This run uses the ASAP7 PDK with modified .lib files. The gates' delay, capacitance and power values were changed, so the results differ from those of the original ASAP7. The other PDK files (.lef, .gds, wire RC) are unchanged.

$ cat src/rtl/noc_packet_consumer.sv
// NoC receive-side unpacker: flits (hdr/body/tail/headtail) to a 1-byte AXI Stream with TID/TDEST/TLAST.
// Optional protocol checking enabled by defining NOC_PACKET_CONSUMER_PROTO_CHECK_EN.
module noc_packet_consumer #(
    parameter int unsigned NocDataWidth             = 64,
    parameter int unsigned flitTypeSize             = 2,
    parameter int unsigned NocVirtualChannelIdWidth = 3,
    parameter int unsigned TIdWidth                 = 8,
    parameter int unsigned TDestWidth               = 11
) (
    input  logic                                clk_noc,
    input  logic                                rst_noc,
    input  logic [NocDataWidth-1:0]             network_flit_i,
    input  logic [flitTypeSize-1:0]             network_flit_type_i,
    input  logic [NocVirtualChannelIdWidth-1:0] network_vc_i,
    input  logic                                network_valid_i,
    output logic                                network_ready_o,
    output logic [7:0]                          m_axis_tdata,
    output logic                                m_axis_tvalid,
    input  logic                                m_axis_tready,
    output logic                                m_axis_tlast,
    output logic [TIdWidth-1:0]                 m_axis_tid,
    output logic [TDestWidth-1:0]               m_axis_tdest,
    output logic                                proto_error_o
);

    localparam logic [1:0] FtHdr  = 2'b00;
    localparam logic [1:0] FtBody = 2'b01;
    localparam logic [1:0] FtTail = 2'b10;
    localparam logic [1:0] FtHt   = 2'b11;

    typedef enum logic [0:0] {ST_IDLE, ST_OPEN} state_e;

    state_e                    state_q, state_d;
    logic [NocDataWidth-1:0]   fbuf_q, fbuf_d;
    logic [flitTypeSize-1:0]   ftype_q, ftype_d;
    logic                      fbuf_valid_q, fbuf_valid_d;
    logic [2:0]                idx_q, idx_d;
    logic [7:0]                hold_q, hold_d;
    logic                      hold_valid_q, hold_valid_d;
    logic [TIdWidth-1:0]       tid_lat_q, tid_lat_d;
    logic [TDestWidth-1:0]     tdest_lat_q, tdest_lat_d;
    logic                      ready_q, ready_d;
    logic                      tvalid_q, tvalid_d;
    logic [7:0]                tdata_q, tdata_d;
    logic                      tlast_q, tlast_d;
    logic [TIdWidth-1:0]       tid_q, tid_d;
    logic [TDestWidth-1:0]     tdest_q, tdest_d;
    logic                      err_q, err_d;

    logic                      is_hdr_c, is_body_c, is_tail_c, is_ht_c, is_start_c, holds_c;
    logic [6:0]                pad_c;
    logic [3:0]                n_c;
    logic [3:0]                idx_ext_c;
    logic                      pad_ok_c, last_bit_c, bad_c, load_ok_c, flit_done_c;
    logic [7:0]                byte_c [8];
    logic                      beat_c, beat_last_c;
    logic [7:0]                beat_data_c;
    logic [TIdWidth-1:0]       beat_tid_c;
    logic [TDestWidth-1:0]     beat_tdest_c;
    logic                      unused_c;

    assign unused_c = ^{network_vc_i, pad_ok_c, last_bit_c};

    // Decode of the buffered flit: type, valid byte count, pad contiguity
    always_comb begin
        is_hdr_c   = (ftype_q == FtHdr);
        is_body_c  = (ftype_q == FtBody);
        is_tail_c  = (ftype_q == FtTail);
        is_ht_c    = (ftype_q == FtHt);
        is_start_c = is_hdr_c || is_ht_c;
        holds_c    = is_hdr_c || is_body_c;
        for (int i = 0; i < 8; i++) begin
            byte_c[i] = fbuf_q[8*i +: 8];
        end
        if (is_start_c) begin
            pad_c = {3'b111, fbuf_q[35:32]};
        end else if (is_tail_c) begin
            pad_c = fbuf_q[62:56];
        end else begin
            pad_c = 7'h00;
        end
        last_bit_c = is_start_c ? fbuf_q[36] : fbuf_q[63];
        n_c = 4'd7;
        for (int i = 6; i >= 0; i--) begin
            if (pad_c[i]) begin
                n_c = 4'(i);
            end
        end
        if (is_body_c) begin
            n_c = 4'd8;
        end
        pad_ok_c  = (pad_c == (7'h7F << n_c));
        idx_ext_c = {1'b0, idx_q};
`ifdef NOC_PACKET_CONSUMER_PROTO_CHECK_EN
        bad_c = ((is_body_c || is_tail_c) && (state_q == ST_IDLE)) || !pad_ok_c
              || (is_start_c && (n_c == 4'd0)) || (is_tail_c && !last_bit_c);
`else
        bad_c = 1'b0;
`endif
    end

    assign load_ok_c = !tvalid_q || m_axis_tready;

    // Packet FSM, holdback register and beat selection
    always_comb begin
        state_d      = state_q;
        fbuf_d       = fbuf_q;
        ftype_d      = ftype_q;
        fbuf_valid_d = fbuf_valid_q;
        idx_d        = idx_q;
        hold_d       = hold_q;
        hold_valid_d = hold_valid_q;
        tid_lat_d    = tid_lat_q;
        tdest_lat_d  = tdest_lat_q;
        err_d        = err_q;
        flit_done_c  = 1'b0;
        beat_c       = 1'b0;
        beat_data_c  = 8'h00;
        beat_last_c  = 1'b0;
        beat_tid_c   = tid_lat_q;
        beat_tdest_c = tdest_lat_q;

        if (fbuf_valid_q) begin
            if (bad_c) begin
                fbuf_valid_d = 1'b0;
                idx_d        = 3'd0;
                err_d        = 1'b1;
            end else if (is_start_c && hold_valid_q) begin
                // Header arrived while a packet is open: close it with the held byte
`ifdef NOC_PACKET_CONSUMER_PROTO_CHECK_EN
                err_d = 1'b1;
`endif
                if (load_ok_c) begin
                    beat_c       = 1'b1;
                    beat_data_c  = hold_q;
                    beat_last_c  = 1'b1;
                    hold_valid_d = 1'b0;
                    state_d      = ST_IDLE;
                end
            end else if (hold_valid_q) begin
                if (load_ok_c) begin
                    beat_c       = 1'b1;
                    beat_data_c  = hold_q;
                    beat_last_c  = is_tail_c && (n_c == 4'd0);
                    hold_valid_d = 1'b0;
                    flit_done_c  = beat_last_c;
                end
            end else if (n_c == 4'd0) begin
                flit_done_c = 1'b1;
            end else if (holds_c && (idx_ext_c == n_c - 4'd1)) begin
                hold_d       = byte_c[idx_q];
                hold_valid_d = 1'b1;
                flit_done_c  = 1'b1;
            end else if (load_ok_c) begin
                beat_c      = 1'b1;
                beat_data_c = byte_c[idx_q];
                beat_last_c = !holds_c && (idx_ext_c == n_c - 4'd1);
                if (is_start_c) begin
                    beat_tid_c   = fbuf_q[37 +: TIdWidth];
                    beat_tdest_c = fbuf_q[45 +: TDestWidth];
                end
                if (holds_c && (idx_ext_c == n_c - 4'd2)) begin
                    hold_d       = byte_c[idx_q + 3'd1];
                    hold_valid_d = 1'b1;
                    flit_done_c  = 1'b1;
                end else if (beat_last_c) begin
                    flit_done_c = 1'b1;
                end else begin
                    idx_d = idx_q + 3'd1;
                end
            end
            if (flit_done_c) begin
                fbuf_valid_d = 1'b0;
                idx_d        = 3'd0;
                state_d      = holds_c ? ST_OPEN : ST_IDLE;
                if (is_start_c) begin
                    tid_lat_d   = fbuf_q[37 +: TIdWidth];
                    tdest_lat_d = fbuf_q[45 +: TDestWidth];
                end
            end
        end else if (network_valid_i && ready_q) begin
            fbuf_d       = network_flit_i;
            ftype_d      = network_flit_type_i;
            fbuf_valid_d = 1'b1;
            idx_d        = 3'd0;
        end
    end

    // AXI Stream output stage
    always_comb begin
        tvalid_d = tvalid_q;
        tdata_d  = tdata_q;
        tlast_d  = tlast_q;
        tid_d    = tid_q;
        tdest_d  = tdest_q;
        ready_d  = !fbuf_valid_d;
        if (load_ok_c) begin
            tvalid_d = beat_c;
            if (beat_c) begin
                tdata_d = beat_data_c;
                tlast_d = beat_last_c;
                tid_d   = beat_tid_c;
                tdest_d = beat_tdest_c;
            end
        end
    end

    always_ff @(posedge clk_noc) begin
        if (rst_noc) begin
            state_q      <= ST_IDLE;
            fbuf_q       <= '0;
            ftype_q      <= '0;
            fbuf_valid_q <= 1'b0;
            idx_q        <= 3'd0;
            hold_q       <= 8'h00;
            hold_valid_q <= 1'b0;
            tid_lat_q    <= '0;
            tdest_lat_q  <= '0;
            ready_q      <= 1'b0;
            tvalid_q     <= 1'b0;
            tdata_q      <= 8'h00;
            tlast_q      <= 1'b0;
            tid_q        <= '0;
            tdest_q      <= '0;
            err_q        <= 1'b0;
        end else begin
            state_q      <= state_d;
            fbuf_q       <= fbuf_d;
            ftype_q      <= ftype_d;
            fbuf_valid_q <= fbuf_valid_d;
            idx_q        <= idx_d;
            hold_q       <= hold_d;
            hold_valid_q <= hold_valid_d;
            tid_lat_q    <= tid_lat_d;
            tdest_lat_q  <= tdest_lat_d;
            ready_q      <= ready_d;
            tvalid_q     <= tvalid_d;
            tdata_q      <= tdata_d;
            tlast_q      <= tlast_d;
            tid_q        <= tid_d;
            tdest_q      <= tdest_d;
            err_q        <= err_d;
        end
    end

    assign network_ready_o = ready_q;
    assign m_axis_tvalid   = tvalid_q;
    assign m_axis_tdata    = tdata_q;
    assign m_axis_tlast    = tlast_q;
    assign m_axis_tid      = tid_q;
    assign m_axis_tdest    = tdest_q;
    assign proto_error_o   = err_q;

endmodule

$ cat config.mk
export PLATFORM = asap7
export DESIGN_NAME = noc_packet_consumer
export DESIGN_NICKNAME = d
export VERILOG_FILES = /design/src/rtl/noc_packet_consumer.sv
export SDC_FILE = /design/constraint.sdc
export NUM_CORES = 1
export LEC_CHECK = 0
export ABC_AREA = 1
export ABC_CLOCK_PERIOD_IN_PS = 320
export BC_NLDM_LIB_FILES = /design/modified/asap7sc7p5t_AO_RVT_FF_nldm_211120.lib /design/modified/asap7sc7p5t_INVBUF_RVT_FF_nldm_220122.lib /design/modified/asap7sc7p5t_OA_RVT_FF_nldm_211120.lib /design/modified/asap7sc7p5t_SIMPLE_RVT_FF_nldm_211120.lib /design/modified/asap7sc7p5t_SEQ_RVT_FF_nldm_220123.lib
export BUFFER_PORTS_ARGS = -buffer_cell BUFx2_ASAP7_75t_R
export CAP_MARGIN = 20
export CORE_UTILIZATION = 54
export CORNER = BC
export CTS_BUF_LIST = BUFx4_ASAP7_75t_R BUFx8_ASAP7_75t_R BUFx16f_ASAP7_75t_R
export DETAILED_ROUTE_END_ITERATION = 8
export PLACE_DENSITY = 0.79
export SETUP_SLACK_MARGIN = 30.0
export SYNTH_ARGS = -nofsm -noshare
export SYNTH_HDL_FRONTEND = slang
export SYNTH_SLANG_ARGS = --single-unit
$ cat constraint.sdc
# times in ps, capacitances in fF
create_clock -name clk_noc -period 320 [get_ports clk_noc]
set_input_delay 64 -clock clk_noc [delete_from_list [all_inputs] [get_ports clk_noc]]
set_output_delay 64 -clock clk_noc [all_outputs]
set_load 2 [all_outputs]
$ cat asap7_excerpts/config.mk
# From asap7/config.mk (excerpt)
# A value set with ?= is a default, which the design's own settings replace.
export DONT_USE_CELLS          = *x1p*_ASAP7* *xp*_ASAP7*
export DONT_USE_CELLS          += SDF* ICG*
export PLACE_DENSITY ?= 0.60
export MIN_ROUTING_LAYER       ?= M2
export MIN_CLK_ROUTING_LAYER   ?= M4
export MAX_ROUTING_LAYER       ?= M7
$ cat asap7_excerpts/tech.lef
# From asap7/lef/asap7_tech_1x_201209.lef (excerpt)
LAYER M2
  TYPE ROUTING ;
  DIRECTION HORIZONTAL ;
  WIDTH 0.018 ;
  PITCH 0.045 0.036 ;
END M2
LAYER M3
  TYPE ROUTING ;
  DIRECTION VERTICAL ;
  PITCH 0.036 ;
  WIDTH 0.018 ;
END M3
LAYER M4
  TYPE ROUTING ;
  DIRECTION HORIZONTAL ;
  PITCH 0.048 ;
  WIDTH 0.024 ;
END M4
LAYER M5
  TYPE ROUTING ;
  DIRECTION VERTICAL ;
  PITCH 0.048 ;
  WIDTH 0.024 ;
END M5
LAYER M6
  TYPE ROUTING ;
  DIRECTION HORIZONTAL ;
  PITCH 0.064 ;
  WIDTH 0.032 ;
END M6
LAYER M7
  TYPE ROUTING ;
  DIRECTION VERTICAL ;
  PITCH 0.064 ;
  WIDTH 0.032 ;
  TYPE ROUTING ;
  DIRECTION VERTICAL ;
END M7
# From asap7/lef/asap7sc7p5t_28_R_1x_220121a.lef (excerpt)
SITE asap7sc7p5t
  CLASS CORE ;
  SIZE 0.054 BY 0.270 ;
END asap7sc7p5t
$ cat asap7_excerpts/setRC.tcl
# From asap7/setRC.tcl (excerpt)
# kohm/um and fF/um, for estimates until the routed wires are extracted.
set_layer_rc -layer M2 -resistance 4.62311E-02 -capacitance 1.84542E-01
set_layer_rc -layer M3 -resistance 3.63251E-02 -capacitance 1.53955E-01
set_layer_rc -layer M4 -resistance 2.03083E-02 -capacitance 1.89434E-01
set_layer_rc -layer M5 -resistance 1.93005E-02 -capacitance 1.71593E-01
set_layer_rc -layer M6 -resistance 1.18619E-02 -capacitance 1.76146E-01
set_layer_rc -layer M7 -resistance 1.25311E-02 -capacitance 1.47030E-01
set_wire_rc -signal -resistance 3.23151E-02 -capacitance 1.73323E-01
set_wire_rc -clock -resistance 5.13971E-02 -capacitance 1.44549E-01
$ cat asap7_excerpts/modified/cells.lib
/* modified .lib: these are not the original PDK's values */
/* Excerpt of the modified library that the flow read. It holds, for a selection of cell families,
   the type with the most instances after synthesis of the first run. Some cells of the worst setup
   path after synthesis of the first run are included. Some of that path's arcs have their delay
   table, with only the index points near the path's slews and loads. Of an arc's conditions, only
   those that set its delay on the path are kept. Further tables are examples, with their first few
   index points only. All files have the units and conditions of the first. Other cells, attributes
   and tables are omitted. */
/* /design/modified/asap7sc7p5t_AO_RVT_FF_nldm_211120.lib (modified) */
library (asap7sc7p5t_AO_RVT_FF_nldm_211120) {
  delay_model : table_lookup;
  capacitive_load_unit (1,ff);
  leakage_power_unit : "1pW";
  time_unit : "1ps";
  voltage_unit : "1V";
  nom_voltage : 0.77;
  lu_table_template (delay_template_7x7_x1) {
    variable_1 : input_net_transition;
    variable_2 : total_output_net_capacitance;
  }
  power_lut_template (power_template_7x7_x1) {
    variable_1 : input_transition_time;
    variable_2 : total_output_net_capacitance;
  }
  cell (AO21x1_ASAP7_75t_R) {
    area : 0.08748;
    leakage_power () {
      value : 114.001;
    }
    pin (Y) {
      direction : output;
      function : "(A1 * A2) + (B)";
      internal_power () {
        related_pin : "B";
        when : "(!A1 * !A2)";
        rise_power (power_template_7x7_x1) {
          index_1 ("5, 10");
          index_2 ("0.72, 1.44");
          values ( \
            "0.0660184, 0.0691242", \
            "0.0628485, 0.0654041" \
          );
        }
      }
    }
    pin (A1) {
      direction : input;
      capacitance : 0.595208;
      rise_capacitance : 0.595208;
      fall_capacitance : 0.587133;
    }
    pin (A2) {
      direction : input;
      capacitance : 0.608806;
      rise_capacitance : 0.608806;
      fall_capacitance : 0.608641;
    }
    pin (B) {
      direction : input;
      capacitance : 0.609084;
      rise_capacitance : 0.601745;
      fall_capacitance : 0.609084;
    }
  }
  cell (AOI21x1_ASAP7_75t_R) {
    area : 0.11664;
    pin (Y) {
      direction : output;
      function : "(!A1 * !B) + (!A2 * !B)";
      timing () {
        related_pin : "B";
        timing_sense : negative_unate;
        timing_type : combinational;
        when : "(A1 * !A2)";
        cell_rise (delay_template_7x7_x1) {
          index_1 ("10, 20, 40");
          index_2 ("5.76, 11.52, 23.04");
          values ( \
            "23.179, 38.5308, 69.1778", \
            "26.5559, 41.8154, 72.444", \
            "33.2523, 48.6531, 79.2351" \
          );
        }
      }
    }
    pin (A1) {
      direction : input;
      capacitance : 1.1902;
      rise_capacitance : 1.17435;
      fall_capacitance : 1.1902;
    }
    pin (A2) {
      direction : input;
      capacitance : 1.04618;
      rise_capacitance : 1.04529;
      fall_capacitance : 1.04618;
    }
    pin (B) {
      direction : input;
      capacitance : 1.19196;
      rise_capacitance : 1.19196;
      fall_capacitance : 1.18956;
    }
  }
}
/* /design/modified/asap7sc7p5t_INVBUF_RVT_FF_nldm_220122.lib (modified) */
library (asap7sc7p5t_INVBUF_RVT_FF_nldm_211120) {
  lu_table_template (delay_template_7x7_x1) {
    variable_1 : input_net_transition;
    variable_2 : total_output_net_capacitance;
  }
  cell (BUFx2_ASAP7_75t_R) {
    area : 0.0729;
    leakage_power () {
      value : 81.7599;
    }
    pin (Y) {
      direction : output;
      function : "A";
    }
    pin (A) {
      direction : input;
      capacitance : 0.519338;
      rise_capacitance : 0.519338;
      fall_capacitance : 0.519035;
    }
  }
  cell (BUFx3_ASAP7_75t_R) {
    area : 0.08748;
    pin (Y) {
      direction : output;
      function : "A";
      timing () {
        related_pin : "A";
        timing_sense : positive_unate;
        timing_type : combinational;
        cell_rise (delay_template_7x7_x1) {
          index_1 ("10, 20, 40, 80");
          index_2 ("5.76, 11.52");
          values ( \
            "14.4848, 18.8366", \
            "16.7234, 21.04", \
            "19.7296, 24.1219", \
            "23.6725, 28.0815" \
          );
        }
      }
    }
    pin (A) {
      direction : input;
      capacitance : 0.624162;
      rise_capacitance : 0.624029;
      fall_capacitance : 0.624162;
    }
  }
  cell (INVx1_ASAP7_75t_R) {
    area : 0.04374;
    leakage_power () {
      value : 41.4226;
    }
    pin (Y) {
      direction : output;
      function : "!A";
    }
    pin (A) {
      direction : input;
      capacitance : 0.827296;
      rise_capacitance : 0.82725;
      fall_capacitance : 0.827296;
    }
  }
  cell (INVx2_ASAP7_75t_R) {
    area : 0.05832;
    pin (Y) {
      direction : output;
      function : "!A";
      timing () {
        related_pin : "A";
        timing_sense : negative_unate;
        timing_type : combinational;
        cell_fall (delay_template_7x7_x1) {
          index_1 ("10, 20, 40");
          index_2 ("1.44, 2.88, 5.76");
          values ( \
            "8.21568, 11.3194, 16.4002", \
            "10.3309, 14.4731, 20.802", \
            "12.965, 18.5629, 27.0133" \
          );
        }
      }
    }
    pin (A) {
      direction : input;
      capacitance : 1.59774;
      rise_capacitance : 1.59658;
      fall_capacitance : 1.59774;
    }
  }
}
/* /design/modified/asap7sc7p5t_OA_RVT_FF_nldm_211120.lib (modified) */
library (asap7sc7p5t_OA_RVT_FF_nldm_211120) {
  lu_table_template (delay_template_7x7_x1) {
    variable_1 : input_net_transition;
    variable_2 : total_output_net_capacitance;
  }
  power_lut_template (power_template_7x7_x1) {
    variable_1 : input_transition_time;
    variable_2 : total_output_net_capacitance;
  }
  cell (OA21x2_ASAP7_75t_R) {
    area : 0.10206;
    leakage_power () {
      value : 182.325;
    }
    pin (Y) {
      direction : output;
      function : "(A1 * B) + (A2 * B)";
      internal_power () {
        related_pin : "B";
        when : "(!A1 * A2)";
        rise_power (power_template_7x7_x1) {
          index_1 ("5, 10, 20");
          index_2 ("1.44, 2.88");
          values ( \
            "0.141504, 0.148052", \
            "0.137659, 0.143773", \
            "0.134559, 0.138934" \
          );
        }
      }
    }
    pin (A1) {
      direction : input;
      capacitance : 0.618357;
      rise_capacitance : 0.61012;
      fall_capacitance : 0.618357;
    }
    pin (A2) {
      direction : input;
      capacitance : 0.64849;
      rise_capacitance : 0.64849;
      fall_capacitance : 0.648421;
    }
    pin (B) {
      direction : input;
      capacitance : 0.636321;
      rise_capacitance : 0.636321;
      fall_capacitance : 0.629252;
    }
  }
  cell (OAI21x1_ASAP7_75t_R) {
    area : 0.11664;
    pin (Y) {
      direction : output;
      function : "(!A1 * !A2) + (!B)";
      timing () {
        related_pin : "A2";
        timing_sense : negative_unate;
        timing_type : combinational;
        cell_rise (delay_template_7x7_x1) {
          index_1 ("20, 40");
          index_2 ("2.88, 5.76");
          values ( \
            "19.8344, 28.541", \
            "24.2767, 33.9769" \
          );
        }
      }
    }
    pin (A1) {
      direction : input;
      capacitance : 1.23921;
      rise_capacitance : 1.23921;
      fall_capacitance : 1.22492;
    }
    pin (A2) {
      direction : input;
      capacitance : 1.07892;
      rise_capacitance : 1.07761;
      fall_capacitance : 1.07892;
    }
    pin (B) {
      direction : input;
      capacitance : 1.37889;
      rise_capacitance : 1.37827;
      fall_capacitance : 1.37889;
    }
  }
}
/* /design/modified/asap7sc7p5t_SIMPLE_RVT_FF_nldm_211120.lib (modified) */
library (asap7sc7p5t_SIMPLE_RVT_FF_nldm_250407) {
  lu_table_template (delay_template_7x7) {
    variable_1 : input_net_transition;
    variable_2 : total_output_net_capacitance;
  }
  cell (AND2x2_ASAP7_75t_R) {
    area : 0.08748;
    cell_leakage_power : 116.065;
    leakage_power () {
      value : 116.065;
    }
    pin (Y) {
      direction : output;
      function : "(A * B)";
      timing () {
        related_pin : "A";
        timing_sense : positive_unate;
        timing_type : combinational;
        cell_rise (delay_template_7x7) {
          index_1 ("5, 10");
          index_2 ("1.44, 2.88, 5.76");
          values ( \
            "18.9111, 22.1493, 27.7351", \
            "20.1734, 23.4085, 28.9869" \
          );
        }
      }
    }
    pin (A) {
      direction : input;
      capacitance : 0.520285;
      rise_capacitance : 0.520285;
      fall_capacitance : 0.509897;
    }
    pin (B) {
      direction : input;
      capacitance : 0.53085;
      rise_capacitance : 0.530048;
      fall_capacitance : 0.53085;
    }
  }
  cell (NAND2x1_ASAP7_75t_R) {
    area : 0.08748;
    cell_leakage_power : 82.5158;
    leakage_power () {
      value : 82.5158;
    }
    pin (Y) {
      direction : output;
      function : "(!A) + (!B)";
      timing () {
        related_pin : "B";
        timing_sense : negative_unate;
        timing_type : combinational;
        cell_fall (delay_template_7x7) {
          index_1 ("10, 20");
          index_2 ("1.44, 2.88");
          values ( \
            "8.36872, 11.5091", \
            "10.357, 14.3768" \
          );
        }
      }
    }
    pin (A) {
      direction : input;
      capacitance : 1.01424;
      rise_capacitance : 1.01424;
      fall_capacitance : 0.982591;
    }
    pin (B) {
      direction : input;
      capacitance : 1.01572;
      rise_capacitance : 1.0142;
      fall_capacitance : 1.01572;
    }
  }
  cell (NOR2x1_ASAP7_75t_R) {
    area : 0.08748;
    cell_leakage_power : 46.3316;
    leakage_power () {
      value : 46.3316;
    }
    pin (Y) {
      direction : output;
      function : "(!A * !B)";
    }
    pin (A) {
      direction : input;
      capacitance : 1.28554;
      rise_capacitance : 1.24225;
      fall_capacitance : 1.28554;
    }
    pin (B) {
      direction : input;
      capacitance : 1.30294;
      rise_capacitance : 1.30294;
      fall_capacitance : 1.30063;
    }
  }
  cell (NOR2x2_ASAP7_75t_R) {
    area : 0.1458;
    pin (Y) {
      direction : output;
      function : "(!A * !B)";
      timing () {
        related_pin : "B";
        timing_sense : negative_unate;
        timing_type : combinational;
        cell_fall (delay_template_7x7) {
          index_1 ("40, 80");
          index_2 ("1.44, 2.88, 5.76");
          values ( \
            "9.55987, 12.4526, 17.113", \
            "12.174, 15.974, 22.1196" \
          );
        }
      }
    }
    pin (A) {
      direction : input;
      capacitance : 2.48781;
      rise_capacitance : 2.40576;
      fall_capacitance : 2.48781;
    }
    pin (B) {
      direction : input;
      capacitance : 2.62736;
      rise_capacitance : 2.62736;
      fall_capacitance : 2.62238;
    }
  }
  cell (TIELOx1_ASAP7_75t_R) {
    area : 0.04374;
    cell_leakage_power : 1.52608;
    leakage_power () {
      value : 1.52608;
    }
    pin (L) {
      direction : output;
      function : "0";
    }
  }
  cell (XNOR2x2_ASAP7_75t_R) {
    area : 0.16038;
    pin (Y) {
      direction : output;
      function : "(A * B) + (!A * !B)";
      timing () {
        related_pin : "A";
        timing_sense : negative_unate;
        timing_type : combinational;
        when : "!B";
        cell_fall (delay_template_7x7) {
          index_1 ("5, 10, 20, 40");
          index_2 ("5.76, 11.52, 23.04");
          values ( \
            "32.1575, 39.753, 53.8778", \
            "33.6487, 41.2444, 55.3697", \
            "36.0971, 43.6856, 57.8135", \
            "39.4278, 47.0275, 61.1515" \
          );
        }
      }
    }
    pin (A) {
      direction : input;
      capacitance : 0.984838;
      rise_capacitance : 0.979005;
      fall_capacitance : 0.984838;
    }
    pin (B) {
      direction : input;
      capacitance : 0.923049;
      rise_capacitance : 0.923049;
      fall_capacitance : 0.835577;
    }
  }
  cell (XOR2x2_ASAP7_75t_R) {
    area : 0.16038;
    cell_leakage_power : 157.72;
    leakage_power () {
      value : 157.72;
    }
    pin (Y) {
      direction : output;
      function : "(A * !B) + (!A * B)";
    }
    pin (A) {
      direction : input;
      capacitance : 0.906202;
      rise_capacitance : 0.836034;
      fall_capacitance : 0.906202;
    }
    pin (B) {
      direction : input;
      capacitance : 0.984383;
      rise_capacitance : 0.984383;
      fall_capacitance : 0.978432;
    }
  }
}
/* /design/modified/asap7sc7p5t_SEQ_RVT_FF_nldm_220123.lib (modified) */
library (asap7sc7p5t_SEQ_RVT_FF_nldm_220123) {
  lu_table_template (delay_template_7x7) {
    variable_1 : input_net_transition;
    variable_2 : total_output_net_capacitance;
  }
  power_lut_template (passive_power_template_7x1) {
    variable_1 : input_transition_time;
  }
  cell (DFFHQNx1_ASAP7_75t_R) {
    area : 0.2916;
    leakage_power () {
      value : 167.275;
    }
    pin (QN) {
      direction : output;
      function : "IQN";
      timing () {
        related_pin : "CLK";
        timing_sense : non_unate;
        timing_type : rising_edge;
        cell_rise (delay_template_7x7) {
          index_1 ("5, 10");
          index_2 ("0.72, 1.44");
          values ( \
            "40.8434, 44.8743", \
            "42.7466, 46.7294" \
          );
        }
      }
    }
    pin (CLK) {
      direction : input;
      capacitance : 0.563771;
      rise_capacitance : 0.558845;
      fall_capacitance : 0.563771;
      internal_power () {
        when : "(!D * !QN)";
        fall_power (passive_power_template_7x1) {
          index_1 ("5, 10");
          values ( \
            "0.598549, 0.593718" \
          );
        }
      }
    }
    pin (D) {
      direction : input;
      capacitance : 0.671058;
      rise_capacitance : 0.671058;
      fall_capacitance : 0.668796;
    }
    ff (IQN,IQNN) {
      clocked_on : "CLK";
      next_state : "!D";
    }
  }
}
(results with the modified .lib)
Cells and area after synthesis of the first run, for the excerpt's cell types
instances and area
  library cell      count  total area (µm²)
  AO21x1            141    12.335
  INVx1             135    5.905
  DFFHQNx1          128    37.325
  NOR2x1            123    10.760
  OA21x2            117    11.941
  BUFx2             60     4.374
  NAND2x1           56     4.899
  AOI21x1           39     4.549
  OAI21x1           12     1.400
  AND2x2            11     0.962
  BUFx3             6      0.525
  NOR2x2            5      0.729
  INVx2             3      0.175
  XOR2x2            2      0.321
  XNOR2x2           1      0.160
  TIELOx1           1      0.044
  other types (18)  132    19.246
  all cells         972    115.649

Slew, load and delay along the worst setup path after synthesis of the first run
No wires, ideal clock.

start of the path
  path kind = register -> register
  clock arrival at the launching flip-flop = 0.0 ps

arc by arc
  library cell  timing arc  edges         input slew (ps)  output load (fF)  arc delay (ps)
  DFFHQNx1      CLK -> QN   rise -> rise  0.0              1.20              41.7
  BUFx6f        A -> Y      rise -> rise  19.1             10.81             15.9
  XNOR2x2       A -> Y      rise -> fall  11.8             8.78              38.1
  NAND2x1       B -> Y      fall -> rise  27.0             1.01              13.0
  NAND2x1       B -> Y      rise -> fall  15.9             2.48              12.2
  AOI21x1       B -> Y      fall -> rise  16.5             5.86              25.6
  NOR2x2        B -> Y      rise -> fall  41.4             4.45              15.2
  NOR3x1        A -> Y      fall -> rise  19.0             2.84              13.8
  INVx2         A -> Y      rise -> fall  22.6             2.00              12.3
  NAND2x1       B -> Y      fall -> rise  14.8             1.97              13.4
  NAND2x2       A -> Y      rise -> fall  18.9             2.99              9.9
  NOR3x1        A -> Y      fall -> rise  14.6             4.28              16.0
  NOR2x1        B -> Y      rise -> fall  26.7             2.70              14.0
  OAI21x1       A2 -> Y     fall -> rise  20.8             4.03              23.5
  BUFx3         A -> Y      rise -> rise  46.7             6.01              20.6
  BUFx3         A -> Y      rise -> rise  13.2             9.33              17.9
  AOI211x1      B -> Y      rise -> fall  17.8             1.30              12.2
  NOR2x1        B -> Y      fall -> rise  25.8             0.67              8.2

at the end point
  arrival = 323.3 ps
  data required time = 301.5 ps
  slack = -21.8 ps

(results with the modified .lib)
==> results of run 1 <==
## cells by family (layout without fill, tap and decap cells)
kind of cell | count (synthesis) | in the layout | share of synthesized area (%)
compound gates | 405 | 405 | 38.4
simple gates | 221 | 221 | 18.5
buf+inv | 214 | 409 | 10.5
xor+xnor | 3 | 3 | 0.416
other cells | 1 | 1 | 0.0378
flops | 128 | 128 | 32.3
## worst min path at each step
stage                                 startpoint                 endpoint  slack (ps)
after floorplan           hold_q[0]$_SDFFE_PP0P_   hold_q[0]$_SDFFE_PP0P_          42
after global placement    hold_q[0]$_SDFFE_PP0P_   hold_q[0]$_SDFFE_PP0P_          43
after detailed placement  hold_q[3]$_SDFFE_PP0P_   hold_q[3]$_SDFFE_PP0P_          44
after CTS                      network_flit_i[7]   fbuf_q[7]$_SDFFE_PP0P_          14
after global routing          network_flit_i[12]  fbuf_q[12]$_SDFFE_PP0P_          13
final                         network_flit_i[12]  fbuf_q[12]$_SDFFE_PP0P_          15
## state kept, by name, indices dropped and copies added, names as in the netlist
register and count:
hold_q 8, hold_valid_q 1, m_axis_tvalid 1, m_axis_tid 8, idx_q 3, tid_lat_q 8, m_axis_tdata 8, fbuf_valid_q 1
network_ready_o 1, m_axis_tdest 11, tdest_lat_q 11, m_axis_tlast 1, fbuf_q 64, ftype_q 2
## metal layers
metal,vias up,track usage [%]
M4,84,3.20
M2,4963,26.1
M6,0,0
M1,3601,-
M3,629,24.2
M5,0,3.41
M7,-,0
## worst register-to-register path: stages, from the launching register on
cell                  delay [ps]
DFFHQNx1_ASAP7_75t_R          42
BUFx3_ASAP7_75t_R             15
XOR2x2_ASAP7_75t_R            30
BUFx3_ASAP7_75t_R             14
NOR2x1_ASAP7_75t_R             8
NOR2x1_ASAP7_75t_R            14
AOI21x1_ASAP7_75t_R           10
BUFx6f_ASAP7_75t_R            12
NOR2x2_ASAP7_75t_R             7
NOR3x1_ASAP7_75t_R            15
INVx2_ASAP7_75t_R             14
NAND2x1_ASAP7_75t_R           11
NAND2x2_ASAP7_75t_R           16
NOR3x2_ASAP7_75t_R            15
NOR2x2_ASAP7_75t_R            10
BUFx6f_ASAP7_75t_R            11
NAND2x2_ASAP7_75t_R            9
BUFx6f_ASAP7_75t_R            16
BUFx12f_ASAP7_75t_R           16
NOR2x2_ASAP7_75t_R             9
AOI211x1_ASAP7_75t_R          11
NOR2x1_ASAP7_75t_R            10
## layout make-up
cell class / count / share of cell area [%]
Multi-Input combinational cell: 629 / 47.1
Timing Repair Buffer: 234 / 15.9
Sequential cell: 128 / 25.6
Clock inverter: 10 / 0.591
Tie cell: 1 / 0.0300
Inverter: 143 / 4.51
Clock buffer: 22 / 4.14
Tap cell: 106 / 2.12
## power by group through the flow
stage | clock network (W) | registers (W) | logic [W]
finish | 0.000621 | 0.000675 | 0.000937
global route | 0.000643 | 0.000678 | 0.000975
CTS | 0.000622 | 0.000674 | 0.000876
detailed placement | 0 | 0.000686 | 0.000795
global placement | 0 | 0.000685 | 0.000786
floorplan | 0 | 0.000679 | 0.000640
## metrics by stage
stage | util (%) | power [W]
detailed placement | 62.2 | 0.00148
CTS | 68.3 | 0.00217
floorplan | - | 0.00132
finish | 69.8 | 0.00223
global placement | 62.2 | 0.00147
global route | 69.8 | 0.00230
## cell usage in the layout (no fill, tap or decap), types with 3 or more instances in the layout
| cell | synthesis | final |
|---|---|---|
| AND3x1_ASAP7_75t_R | 3 | 3 |
| NAND2x1_ASAP7_75t_R | 56 | 50 |
| AOI211x1_ASAP7_75t_R | 39 | 39 |
| NOR3x1_ASAP7_75t_R | 14 | 13 |
| BUFx4f_ASAP7_75t_R | 1 | 3 |
| OAI21x1_ASAP7_75t_R | 12 | 12 |
| INVx4_ASAP7_75t_R | 1 | 6 |
| NOR2x2_ASAP7_75t_R | 5 | 37 |
| AND2x2_ASAP7_75t_R | 11 | 10 |
| BUFx6f_ASAP7_75t_R | 4 | 37 |
| BUFx2_ASAP7_75t_R | 60 | 99 |
| DFFHQNx1_ASAP7_75t_R | 128 | 128 |
| NOR2x1_ASAP7_75t_R | 123 | 91 |
| BUFx4_ASAP7_75t_R | 0 | 4 |
| OA211x2_ASAP7_75t_R | 28 | 28 |
| NAND2x2_ASAP7_75t_R | 6 | 12 |
| AO22x1_ASAP7_75t_R | 8 | 8 |
| BUFx3_ASAP7_75t_R | 6 | 84 |
| AOI21x1_ASAP7_75t_R | 39 | 39 |
| AO221x1_ASAP7_75t_R | 5 | 5 |
| BUFx16f_ASAP7_75t_R | 0 | 17 |
| OA21x2_ASAP7_75t_R | 117 | 117 |
| INVx2_ASAP7_75t_R | 3 | 9 |
| INVx1_ASAP7_75t_R | 135 | 131 |
| AOI22x1_ASAP7_75t_R | 12 | 12 |
| BUFx12f_ASAP7_75t_R | 0 | 10 |
| INVx3_ASAP7_75t_R | 3 | 3 |
| AO21x1_ASAP7_75t_R | 141 | 141 |
## repair_timing
item / 4_1_cts / 5_1_grt
gates resized for setup: 56 / 35
pin swaps: 36 / 61
setup endpoints to repair: 62 / 62
cloned: 6 / 1
setup buffers: 26 / 11
==> summary.md, run 1 <==
| Metric | Value |
|---|---|
| Run status | finished, violations left |
| Violated checks | setup timing |
| Startpoint of the worst setup timing path | ftype_q[1]$_SDFFE_PP0P_ |
| Ordered list of cells on the worst path | BUFx3 > XOR2x2 > BUFx3 > NOR2x1 > NOR2x1 > AOI21x1 > BUFx6f > NOR2x2 > NOR3x1 > INVx2 > NAND2x1 > NAND2x2 > NOR3x2 > NOR2x2 > BUFx6f > NAND2x2 > BUFx6f > BUFx12f > NOR2x2 > AOI211x1 > NOR2x1 |
| TritonCTS Buffers | 17 |
| Arrival time at the worst endpoint | roughly 370 ps |
| Hold-fix buffers at CTS | 0 |
| Skew final | 6.58 ps |
| Worst-case headroom to the max-slew limit | 55.7% |
| Cell Int Power | roughly 0.0012 W |
| Count of synthesis-stage warnings from yosys | 1 |
| Type of the tightest min-delay check | input port to flop |
| Number of global-route vias before repair | between 8,000 and 9,000 |
| CP bufs+invs | 7 |
| Required time at the endpoint of the critical path | 367 ps |
| Combined area of the multi-input logic cells | 68.6 µm² |
| Number of pins exceeding their max-slew limit in the final report | 0 |
| Leading post-synthesis cells by cell area | DFFHQNx1_ASAP7_75t_R (32%), AO21x1_ASAP7_75t_R (11%), OA21x2_ASAP7_75t_R (10%) |
| Die Footprint | between 200 and 300 µm² |
| Hold slack | between 15 and 20 ps |
| Share of post-route cells with drive strength above 1 | 41.9% |
| DPL Wire Length | 1810 µm |
| Final weighted congestion in routability-driven placement | 0.615 |
| Level count of the clock H-tree | 4 |
| Area Overhead vs Synth | 26.0% |
| Final critical-path required period | between 300 and 400 ps |
| DRC violation count after routing | 0 |
| Clock-pin slew on the worst setup and hold paths | 10 ps |
| CTS sink cnt | between 100 and 150 |
| Achievable Freq | 3.05 GHz |
| Number of violations of the max-capacitance limit | 0 |
| Number of distinct library cell variants in the gate-level netlist after synthesis | 34 |
| Maximum fanout along the worst path | 6 |
| M4 Routed Length | between 200 and 300 µm |
| Total Routing Usage GR | a little under an eighth |
| Post-synth top area share | approximately 32% |
| Syn nets | 1,045 |
| Commonest register cell after synthesis | DFFHQNx1_ASAP7_75t_R |
| Routed via count | 9,277 |
| Mean area per synthesized cell | 0.119 µm² |
| Largest stage delay, worst path | 42 ps |
| R2R cell count | 21 |
| Clk root buf | BUFx4_ASAP7_75t_R |
| Endpoint kind of the worst setup timing path | flop |
| Cell family with the largest share of critical-path delay | simple AND/OR/NAND/NOR gates |
| Critical path destination | m_axis_tid[1]$_SDFFE_PP0P_ |
| Die width | roughly 17 µm |
| ANT cells | 0 |
| Number of storage elements in the synthesis netlist | approximately 130 |
| Min setup slack post-route | -7.88 ps |
| Period Utilization, post-route | 102% |
| Iter 0 DRT Violations | between 200 and 250 |
| Rows | 53 |
| Worst reg2reg endpoint | m_axis_tid[1]$_SDFFE_PP0P_ |
| Fin nets | 1,227 |
| Final hold viol count | 0 |
| Pre-CTS setup slack | -9.56 ps |
| Path length in cells of the critical path | 21 |
| Height of the die | around 17 µm |
| Flop pwr share | 30.2% |
| IO buf count | 99 |
| Critical setup path kind | flop to flop |
| Nature of the critical path startpoint | flop |
| Latest clock arrival within the worst-skew pair | 62 ps |
| # placed instances | 1,197 |
| Gate count after technology mapping | 972 |
| Total length of routed M3 wires | 1370 µm |
| Power density normalized to cell area | roughly 15,000 nW/µm² |
| R2R Path Start | ftype_q[1]$_SDFFE_PP0P_ |
| WL per Instance | around 2.1 µm |
| Initial standard-cell utilization of the core | 55.4% |
| TritonCTS clock tree | built |
| IO Count | 104 |
| Pin count of the biggest net entering global routing | 71 |
| Combined area of all synthesized cells | approximately 120 µm² |
| Final design instance area without fill | 146 µm² |
| Area taken by flip-flops and latches | 37.3 µm² |
| Uppermost metal layer occupied by signal nets | M5 |
| Worst R2R Setup Slack | -8 ps |
| Clock network fraction of design power | between 20% and 30% |
| Cell Count, Final, Fillers Out | about 1,300 |
| Leakage component of the power | 118 nW |
| Total grt overflow | 0 |
| Net switching power | 0.000989 W |
| Setup repair after global routing missed its margin | true |
| Most numerous cell in the Yosys netlist | AO21x1_ASAP7_75t_R |
| M2 Routed Length | 949 µm |
| Fraction of synthesis flops using an asynchronous set or reset pin | 0% |
| Antenna violation net count after detailed routing | 0 |
| Switching power as a share of total power | 44.3% |
| Via density per instance | between 7 and 8 |
| Worst Tran Pin Value | approximately 140 ps |
| Post-synthesis cell type with the largest combined area | DFFHQNx1_ASAP7_75t_R |
| Comb power frac | 42.0% |
| Library cell contributing the largest single delay on the critical path | DFFHQNx1_ASAP7_75t_R |
| Iteration count of the initial detailed-routing pass | 4 |
| Longest Clk Path Bufs | 2 |
| Final setup violating endpoints | 47 |
| First-pass GRT wire length | 4200 µm |
| Post-placement cell area | 130 µm² |
| Core Area | 209 µm² |
| Final wirelength | about 2700 µm |
| Commonest cells in the synthesized netlist | AO21x1_ASAP7_75t_R (141), INVx1_ASAP7_75t_R (135), DFFHQNx1_ASAP7_75t_R (128) |
| Max IR drop VDD | between 5000 and 6000 µV |
| Instance count along the most critical hold path | 2 |
| Setup_tns | -176 ps |
| Post-synthesis sequential area ratio | 32.3% |
| Fillers | 960 |
Note: power is estimated with default switching activity, not from simulation.
==> inputs of run 2 (changes only) <==
Settings changed: ABC_CLOCK_PERIOD_IN_PS 320 to 400, CORE_UTILIZATION 54 to 60, PLACE_DENSITY 0.79 to 0.83.
Clock period 320 ps to 400 ps, I/O delays scaled along.
(results with the modified .lib)
==> summary.md, run 2 (synthesized netlist as in run 1, its figures left out) <==
| Metric | Value |
|---|---|
| Worst Tran Pin Value | 127 ps (was 142 ps) |
| Area Overhead vs Synth | 14.4% (was 26.0%) |
| Latest clock arrival within the worst-skew pair | 63 ps (was 62 ps) |
| IO buf count | 99 (unchanged) |
| Final critical-path required period | 361 ps (was 328 ps) |
| Total grt overflow | 0 (unchanged) |
| Number of violations of the max-capacitance limit | 0 (unchanged) |
| Maximum fanout along the worst path | 26 (was 6) |
| Final hold viol count | 0 (unchanged) |
| Level count of the clock H-tree | 4 (unchanged) |
| IO Count | 104 (unchanged) |
| Critical setup path kind | flop to flop (unchanged) |
| R2R cell count | 17 (was 21) |
| ANT cells | 0 (unchanged) |
| Fin nets | 1,137 (was 1,227) |
| Iteration count of the initial detailed-routing pass | 4 (unchanged) |
| Final weighted congestion in routability-driven placement | 0.609 (was 0.615) |
| DRC violation count after routing | 0 (unchanged) |
| First-pass GRT wire length | 3820 µm (was 4200 µm) |
| Final setup violating endpoints | 0 (was 47) |
| Core Area | 190 µm² (was 209 µm²) |
| Setup repair after global routing missed its margin | false (was true) |
| Pre-CTS setup slack | 5.04 ps (was -9.56 ps) |
| Type of the tightest min-delay check | input port to flop (unchanged) |
| Most common cell after layout, fill and taps aside | AO21x1_ASAP7_75t_R (unchanged) |
| Run status | completed (was finished, violations left) |
| Routed via count | 8,608 (was 9,277) |
| Final wirelength | 2400 µm (was 2700 µm) |
| Arrival time at the worst endpoint | 402 ps (was 375 ps) |
| TritonCTS Buffers | 17 (unchanged) |
| Hold-fix buffers at CTS | 0 (unchanged) |
| Busiest layer in global routing | M2 (unchanged) |
| Power density normalized to cell area | 12,400 nW/µm² (was 15,300 nW/µm²) |
| Clock-pin slew on the worst setup and hold paths | 9 ps (was 10 ps) |
| TritonCTS clock tree | built (unchanged) |
| Die width | 15.9 µm (was 16.6 µm) |
| Instance count along the most critical hold path | 2 (unchanged) |
| Number of global-route vias before repair | 7,917 (was 8,397) |
| Most frequent cells in the layout | AO21x1_ASAP7_75t_R (141), INVx1_ASAP7_75t_R (132), DFFHQNx1_ASAP7_75t_R (127), NOR2x1_ASAP7_75t_R (121), OA21x2_ASAP7_75t_R (117) (was AO21x1_ASAP7_75t_R (141), INVx1_ASAP7_75t_R (131), DFFHQNx1_ASAP7_75t_R (128), OA21x2_ASAP7_75t_R (117), BUFx2_ASAP7_75t_R (99)) |
| Die Footprint | 252 µm² (was 277 µm²) |
| WL per Instance | 2.04 µm (was 2.12 µm) |
| Routing usage on M2 | 26.2% (was 26.1%) |
| Number of pins exceeding their max-slew limit in the final report | 0 (unchanged) |
| Via density per instance | 7.31 (was 7.29) |
| Routing usage on M3 | 24.1% (was 24.2%) |
| Period Utilization, post-route | 90.2% (was 102%) |
| Register bank with the most flops | fbuf_q (unchanged) |
| Post-placement cell area | 123 µm² (was 130 µm²) |
| DPL Wire Length | 1710 µm (was 1810 µm) |
| Height of the die | 15.9 µm (was 16.6 µm) |
| Rows | 51 (was 53) |
| Global Route M4 Usage | 3.98% (was 3.20%) |
| Iter 0 DRT Violations | 199 (was 215) |
| Nature of the critical path startpoint | flop (unchanged) |
| Longest Clk Path Bufs | 2 (unchanged) |
| Final design instance area without fill | 132 µm² (was 146 µm²) |
| Share of post-route cells with drive strength above 1 | 33.6% (was 41.9%) |
| Setup_tns | 0 ps (was -176 ps) |
| Leakage component of the power | 101 nW (was 118 nW) |
| Min setup slack post-route | 39.4 ps (was -7.88 ps) |
| Skew final | 8.36 ps (was 6.58 ps) |
| Max IR drop VDD | 4170 µV (was 5330 µV) |
| Clk root buf | BUFx4_ASAP7_75t_R (unchanged) |
| Total Routing Usage GR | 11.8% (was 11.7%) |
| Required time at the endpoint of the critical path | 442 ps (was 367 ps) |
| Achievable Freq | 2.77 GHz (was 3.05 GHz) |
| Worst-case headroom to the max-slew limit | 60.2% (was 55.7%) |
| Number of flip-flops in the largest register | 64 (unchanged) |
| Endpoint kind of the worst setup timing path | flop (unchanged) |
| Initial standard-cell utilization of the core | 60.8% (was 55.4%) |
| Antenna violation net count after detailed routing | 0 (unchanged) |
| Total power | 0.00165 W (was 0.00223 W) |
| Pin count of the biggest net entering global routing | 59 (was 71) |
| CTS sink cnt | 128 (unchanged) |
==> run 2: changes by cell type in the layout (fill, tap and decap cells not counted), moves of 2 or more <==
cell,before,now
BUFx12f_ASAP7_75t_R,10,0
BUFx16f_ASAP7_75t_R,17,19
BUFx3_ASAP7_75t_R,84,36
BUFx4f_ASAP7_75t_R,3,0
BUFx6f_ASAP7_75t_R,37,9
BUFx8_ASAP7_75t_R,1,3
INVx2_ASAP7_75t_R,9,7
INVx6_ASAP7_75t_R,2,0
NAND2x1_ASAP7_75t_R,50,55
NAND2x2_ASAP7_75t_R,12,7
NOR2x1_ASAP7_75t_R,91,121
NOR2x2_ASAP7_75t_R,37,7
==> run 2: area by class of cell <==
type | count | area [µm²]
clock inverter | 6 | 0.467
multi-input combinational | 629 | 66.4
tap | 102 | 2.97
timing repair buffer | 144 | 11.7
sequential | 128 | 37.3
inverter | 143 | 6.55
fill | 961 | 58.0
clock buffer | 25 | 6.93
tie | 1 | 0.0437
==> run 2: worst paths after layout <==
path,from,endpoint,slack (ps)
setup / recovery,ftype_q[0]$_SDFFE_PP0P_,tdest_lat_q[10]$_SDFFE_PP0P_,39
hold / removal,network_flit_i[61],fbuf_q[61]$_SDFFE_PP0P_,30
setup reg to reg,ftype_q[0]$_SDFFE_PP0P_,tdest_lat_q[10]$_SDFFE_PP0P_,39
hold reg to reg,hold_q[4]$_SDFFE_PP0P_,hold_q[4]$_SDFFE_PP0P_,44
==> run 2: metal layers <==
metal,vias to the layer above,part of all wire (%),wire (µm)
M7,-,0,0
M3,533,50,1200
M1,3421,-,-
M4,86,11,274
M5,3,3.5,83
M6,0,0.12,3
M2,4565,35,845
==> run 2: power breakdown <==
group / internal, W / leakage, nW / total, W / switching (W)
logic: 0.000193 / 70.8 / 0.000597 / 0.000404
registers: 0.000490 / 23.3 / 0.000543 / 0.0000531
clock network: 0.000264 / 6.88 / 0.000507 / 0.000243
total: 0.000946 / 101 / 0.00165 / 0.000701
==> run 2: repair_timing <==
item                                    CTS  global route
gates resized for setup                   1             3
gates cloned                              0             0
setup buffers                             6            12
pin swaps                                 1            13
endpoints found under the setup margin   29            36
==> run 2: metrics by stage <==
step           cells  hold WS [ps]  util [%]
2_1_floorplan    972          42.4         -
3_3_place_gp    1129          43.3      64.6
3_5_place_dp    1129          43.8      64.6
4_1_cts         1166          30.6      68.9
5_1_grt         1178          28.1      69.5
6_report        1178          30.0      69.5
==> run 2: critical path, stage by stage, from the launching register on <==
cell and delay [ps]:
DFFHQNx2_ASAP7_75t_R 62, XOR2x2_ASAP7_75t_R 35, NOR2x1_ASAP7_75t_R 18, NOR2x2_ASAP7_75t_R 15
NAND2x2_ASAP7_75t_R 16, BUFx3_ASAP7_75t_R 15, NOR3x1_ASAP7_75t_R 15, INVx2_ASAP7_75t_R 15
NAND2x1_ASAP7_75t_R 11, NAND2x2_ASAP7_75t_R 14, NOR2x1_ASAP7_75t_R 12, AOI21x1_ASAP7_75t_R 12
AOI21x1_ASAP7_75t_R 8, BUFx3_ASAP7_75t_R 19, NAND2x2_ASAP7_75t_R 12, BUFx6f_ASAP7_75t_R 19
NOR2x1_ASAP7_75t_R 12, AOI211x1_ASAP7_75t_R 12
==> inputs of run 3 (changes only) <==
Settings changed: RECOVER_POWER from default to 100.
(results with the modified .lib)
==> summary.md, run 3 (synthesized netlist as in run 1, its figures left out) <==
| Metric | Value |
|---|---|
| Run status | completed (unchanged) |
| Clk root buf | BUFx4_ASAP7_75t_R (unchanged) |
| Iteration count of the initial detailed-routing pass | 4 (unchanged) |
| Antenna violation net count after detailed routing | 0 (unchanged) |
| Share of post-route cells with drive strength above 1 | 33.3% (was 33.6%) |
| Number of violations of the max-capacitance limit | 0 (unchanged) |
| Area Overhead vs Synth | 14.0% (was 14.4%) |
| Largest stage delay, worst path | 41 ps (was 62 ps) |
| Final hold viol count | 0 (unchanged) |
| Leakage component of the power | 99.9 nW (was 101 nW) |
| Final weighted congestion in routability-driven placement | 0.609 (unchanged) |
| Height of the die | 15.9 µm (unchanged) |
| TritonCTS clock tree | built (unchanged) |
| Final setup violating endpoints | 0 (unchanged) |
| Setup_tns | 0 ps (unchanged) |
| Number of global-route vias before repair | 7,917 (unchanged) |
| Achievable Freq | 2.67 GHz (was 2.77 GHz) |
| Final critical-path required period | 375 ps (was 361 ps) |
| Number of flip-flops in the largest register | 64 (unchanged) |
| Most common cell after layout, fill and taps aside | AO21x1_ASAP7_75t_R (unchanged) |
| Die width | 15.9 µm (unchanged) |
| Beginning of the worst hold path | network_flit_i[12] (was network_flit_i[61]) |
| Fin nets | 1,137 (unchanged) |
| Routed via count | 8,608 (unchanged) |
| TritonCTS Buffers | 17 (unchanged) |
| Arrival time at the worst endpoint | 418 ps (was 402 ps) |
| Number of pins exceeding their max-slew limit in the final report | 0 (unchanged) |
| Required time at the endpoint of the critical path | 444 ps (was 442 ps) |
| Total power | 0.00164 W (was 0.00165 W) |
| Hold slack | 30.0 ps (about the same) |
| Period Utilization, post-route | 93.7% (was 90.2%) |
| First-pass GRT wire length | 3820 µm (unchanged) |
| M4 Routed Length | 275 µm (was 274 µm) |
| Most frequent cells in the layout | AO21x1_ASAP7_75t_R (141), INVx1_ASAP7_75t_R (134), DFFHQNx1_ASAP7_75t_R (127), NOR2x1_ASAP7_75t_R (122), OA21x2_ASAP7_75t_R (117) (was AO21x1_ASAP7_75t_R (141), INVx1_ASAP7_75t_R (132), DFFHQNx1_ASAP7_75t_R (127), NOR2x1_ASAP7_75t_R (121), OA21x2_ASAP7_75t_R (117)) |
| WL per Instance | 2.04 µm (about the same) |
| Latest clock arrival within the worst-skew pair | 63 ps (about the same) |
| Iter 0 DRT Violations | 210 (was 199) |
| Level count of the clock H-tree | 4 (unchanged) |
| Longest Clk Path Bufs | 2 (unchanged) |
| CP dominant cell by count | NOR2x1_ASAP7_75t_R |
| Total Routing Usage GR | 11.8% (unchanged) |
| Max IR drop VDD | 4180 µV (was 4170 µV) |
| Setup repair after global routing missed its margin | false (unchanged) |
| Via density per instance | 7.31 (unchanged) |
| Library cell contributing the largest single delay on the critical path | DFFHQNx1_ASAP7_75t_R (was DFFHQNx2_ASAP7_75t_R) |
| M2 Routed Length | 841 µm (was 845 µm) |
| ANT cells | 0 (unchanged) |
| Initial standard-cell utilization of the core | 60.8% (unchanged) |
| Type of the tightest min-delay check | input port to flop (unchanged) |
| Post-placement cell area | 123 µm² (unchanged) |
| Rows | 51 (unchanged) |
| Maximum fanout along the worst path | 30 (was 26) |
| DPL Wire Length | 1710 µm (unchanged) |
| Final wirelength | 2400 µm (about the same) |
| Ordered list of cells on the worst path | BUFx2 > XOR2x2 > NOR2x1 > NOR2x1 > NAND2x2 > BUFx2 > NOR3x1 > INVx2 > NAND2x1 > NAND2x2 > NOR3x1 > NOR2x1 > NAND2x1 > BUFx6f > AOI211x1 > NOR2x1 (was XOR2x2 > NOR2x1 > NOR2x2 > NAND2x2 > BUFx3 > NOR3x1 > INVx2 > NAND2x1 > NAND2x2 > NOR2x1 > AOI21x1 > AOI21x1 > BUFx3 > NAND2x2 > BUFx6f > NOR2x1 > AOI211x1) |
| Nature of the critical path startpoint | flop (unchanged) |
| Critical setup path kind | flop to flop (unchanged) |
| Power density normalized to cell area | 12,500 nW/µm² (was 12,400 nW/µm²) |
| Skew final | 8.98 ps (was 8.36 ps) |
| Register bank with the most flops | fbuf_q (unchanged) |
| CTS sink cnt | 128 (unchanged) |
| Worst-case headroom to the max-slew limit | 3.18% (was 60.2%) |
| IO buf count | 99 (unchanged) |
| Total grt overflow | 0 (unchanged) |
| DRC violation count after routing | 0 (unchanged) |
| Worst Tran Pin Value | 310 ps (was 127 ps) |
| IO Count | 104 (unchanged) |
| Startpoint of the worst setup timing path | ftype_q[1]$_SDFFE_PP0P_ (was ftype_q[0]$_SDFFE_PP0P_) |
| Pin count of the biggest net entering global routing | 59 (unchanged) |
| Final design instance area without fill | 132 µm² (about the same) |
| Die Footprint | 252 µm² (unchanged) |
| R2R Path Start | ftype_q[1]$_SDFFE_PP0P_ (was ftype_q[0]$_SDFFE_PP0P_) |
| Hold-fix buffers at CTS | 0 (unchanged) |
| Core Area | 190 µm² (unchanged) |
| Endpoint kind of the worst setup timing path | flop (unchanged) |
| Total length of routed M3 wires | 1200 µm (about the same) |
| Clock-pin slew on the worst setup and hold paths | 9 ps (about the same) |
==> run 3: cell types whose count changed in the layout (fill, tap and decap cells not counted) <==
cell / delta
INVx4_ASAP7_75t_R: -1
INVx1_ASAP7_75t_R: +2
INVx3_ASAP7_75t_R: -1
NAND2x2_ASAP7_75t_R: -1
BUFx6f_ASAP7_75t_R: -2
NOR2x1_ASAP7_75t_R: +1
NAND2x1_ASAP7_75t_R: +1
BUFx2_ASAP7_75t_R: +14
BUFx3_ASAP7_75t_R: -12
NOR2x2_ASAP7_75t_R: -1
==> run 3: timing repair <==
action,in CTS,in global routing
pin swaps,1,13
resized for setup,1,3
setup buffers,6,12
endpoints found under the hold margin,0,0
setup endpoints to repair,29,36
==> run 3: cell type report <==
| class | count | area [µm²] |
|---|---|---|
| tie | 1 | 0.0437 |
| inverter | 143 | 6.47 |
| multi-input combinational | 629 | 66.3 |
| fill | 975 | 58.5 |
| timing repair buffer | 144 | 11.4 |
| clock buffer | 25 | 6.93 |
| tap | 102 | 2.97 |
| sequential | 128 | 37.3 |
| clock inverter | 6 | 0.467 |
==> run 3: path summary, 6_finish.rpt <==
check	endpoint	slack, ps	cells past startpoint
worst min register to register	hold_q[4]$_SDFFE_PP0P_	44	1
worst max-delay path	m_axis_tid[3]$_SDFFE_PP0P_	25	16
worst max register to register	m_axis_tid[3]$_SDFFE_PP0P_	25	16
worst min-delay path	fbuf_q[12]$_SDFFE_PP0P_	30	2
==> run 3: critical path: cells and delay by family, from the launching register on <==
family	cells	cell delay (ps)
simple gates	10	150
flops	1	41
xor+xnor	1	40
compound gates	1	25
buf+inv	4	78
==> run 3: metal layers <==
metal / global-route usage [%] / vias to the layer above / share of wire, %
M7: 0 / - / 0
M6: 0 / 0 / 0
M5: 3.14 / 0 / 3.5
M4: 3.98 / 94 / 11
M3: 24.1 / 524 / 50
M2: 26.2 / 4569 / 35
M1: - / 3421 / -
==> run 3: power breakdown <==
group | internal [W] | leakage, nW | total, W | switching, W
Clock | 0.000263 | 6.88 | 0.000507 | 0.000243
Combinational | 0.000191 | 69.7 | 0.000594 | 0.000402
Sequential | 0.000490 | 23.3 | 0.000543 | 0.0000530
==> run 3: per-stage QoR <==
step / instances / worst slack [ps] / util [%]
after floorplan: 972 / 58.2 / -
after global placement: 1129 / 9.71 / 64.6
after detailed placement: 1129 / 5.04 / 64.6
after CTS: 1166 / 33.3 / 68.9
after global routing: 1178 / 15.0 / 69.3
final: 1178 / 25.3 / 69.3
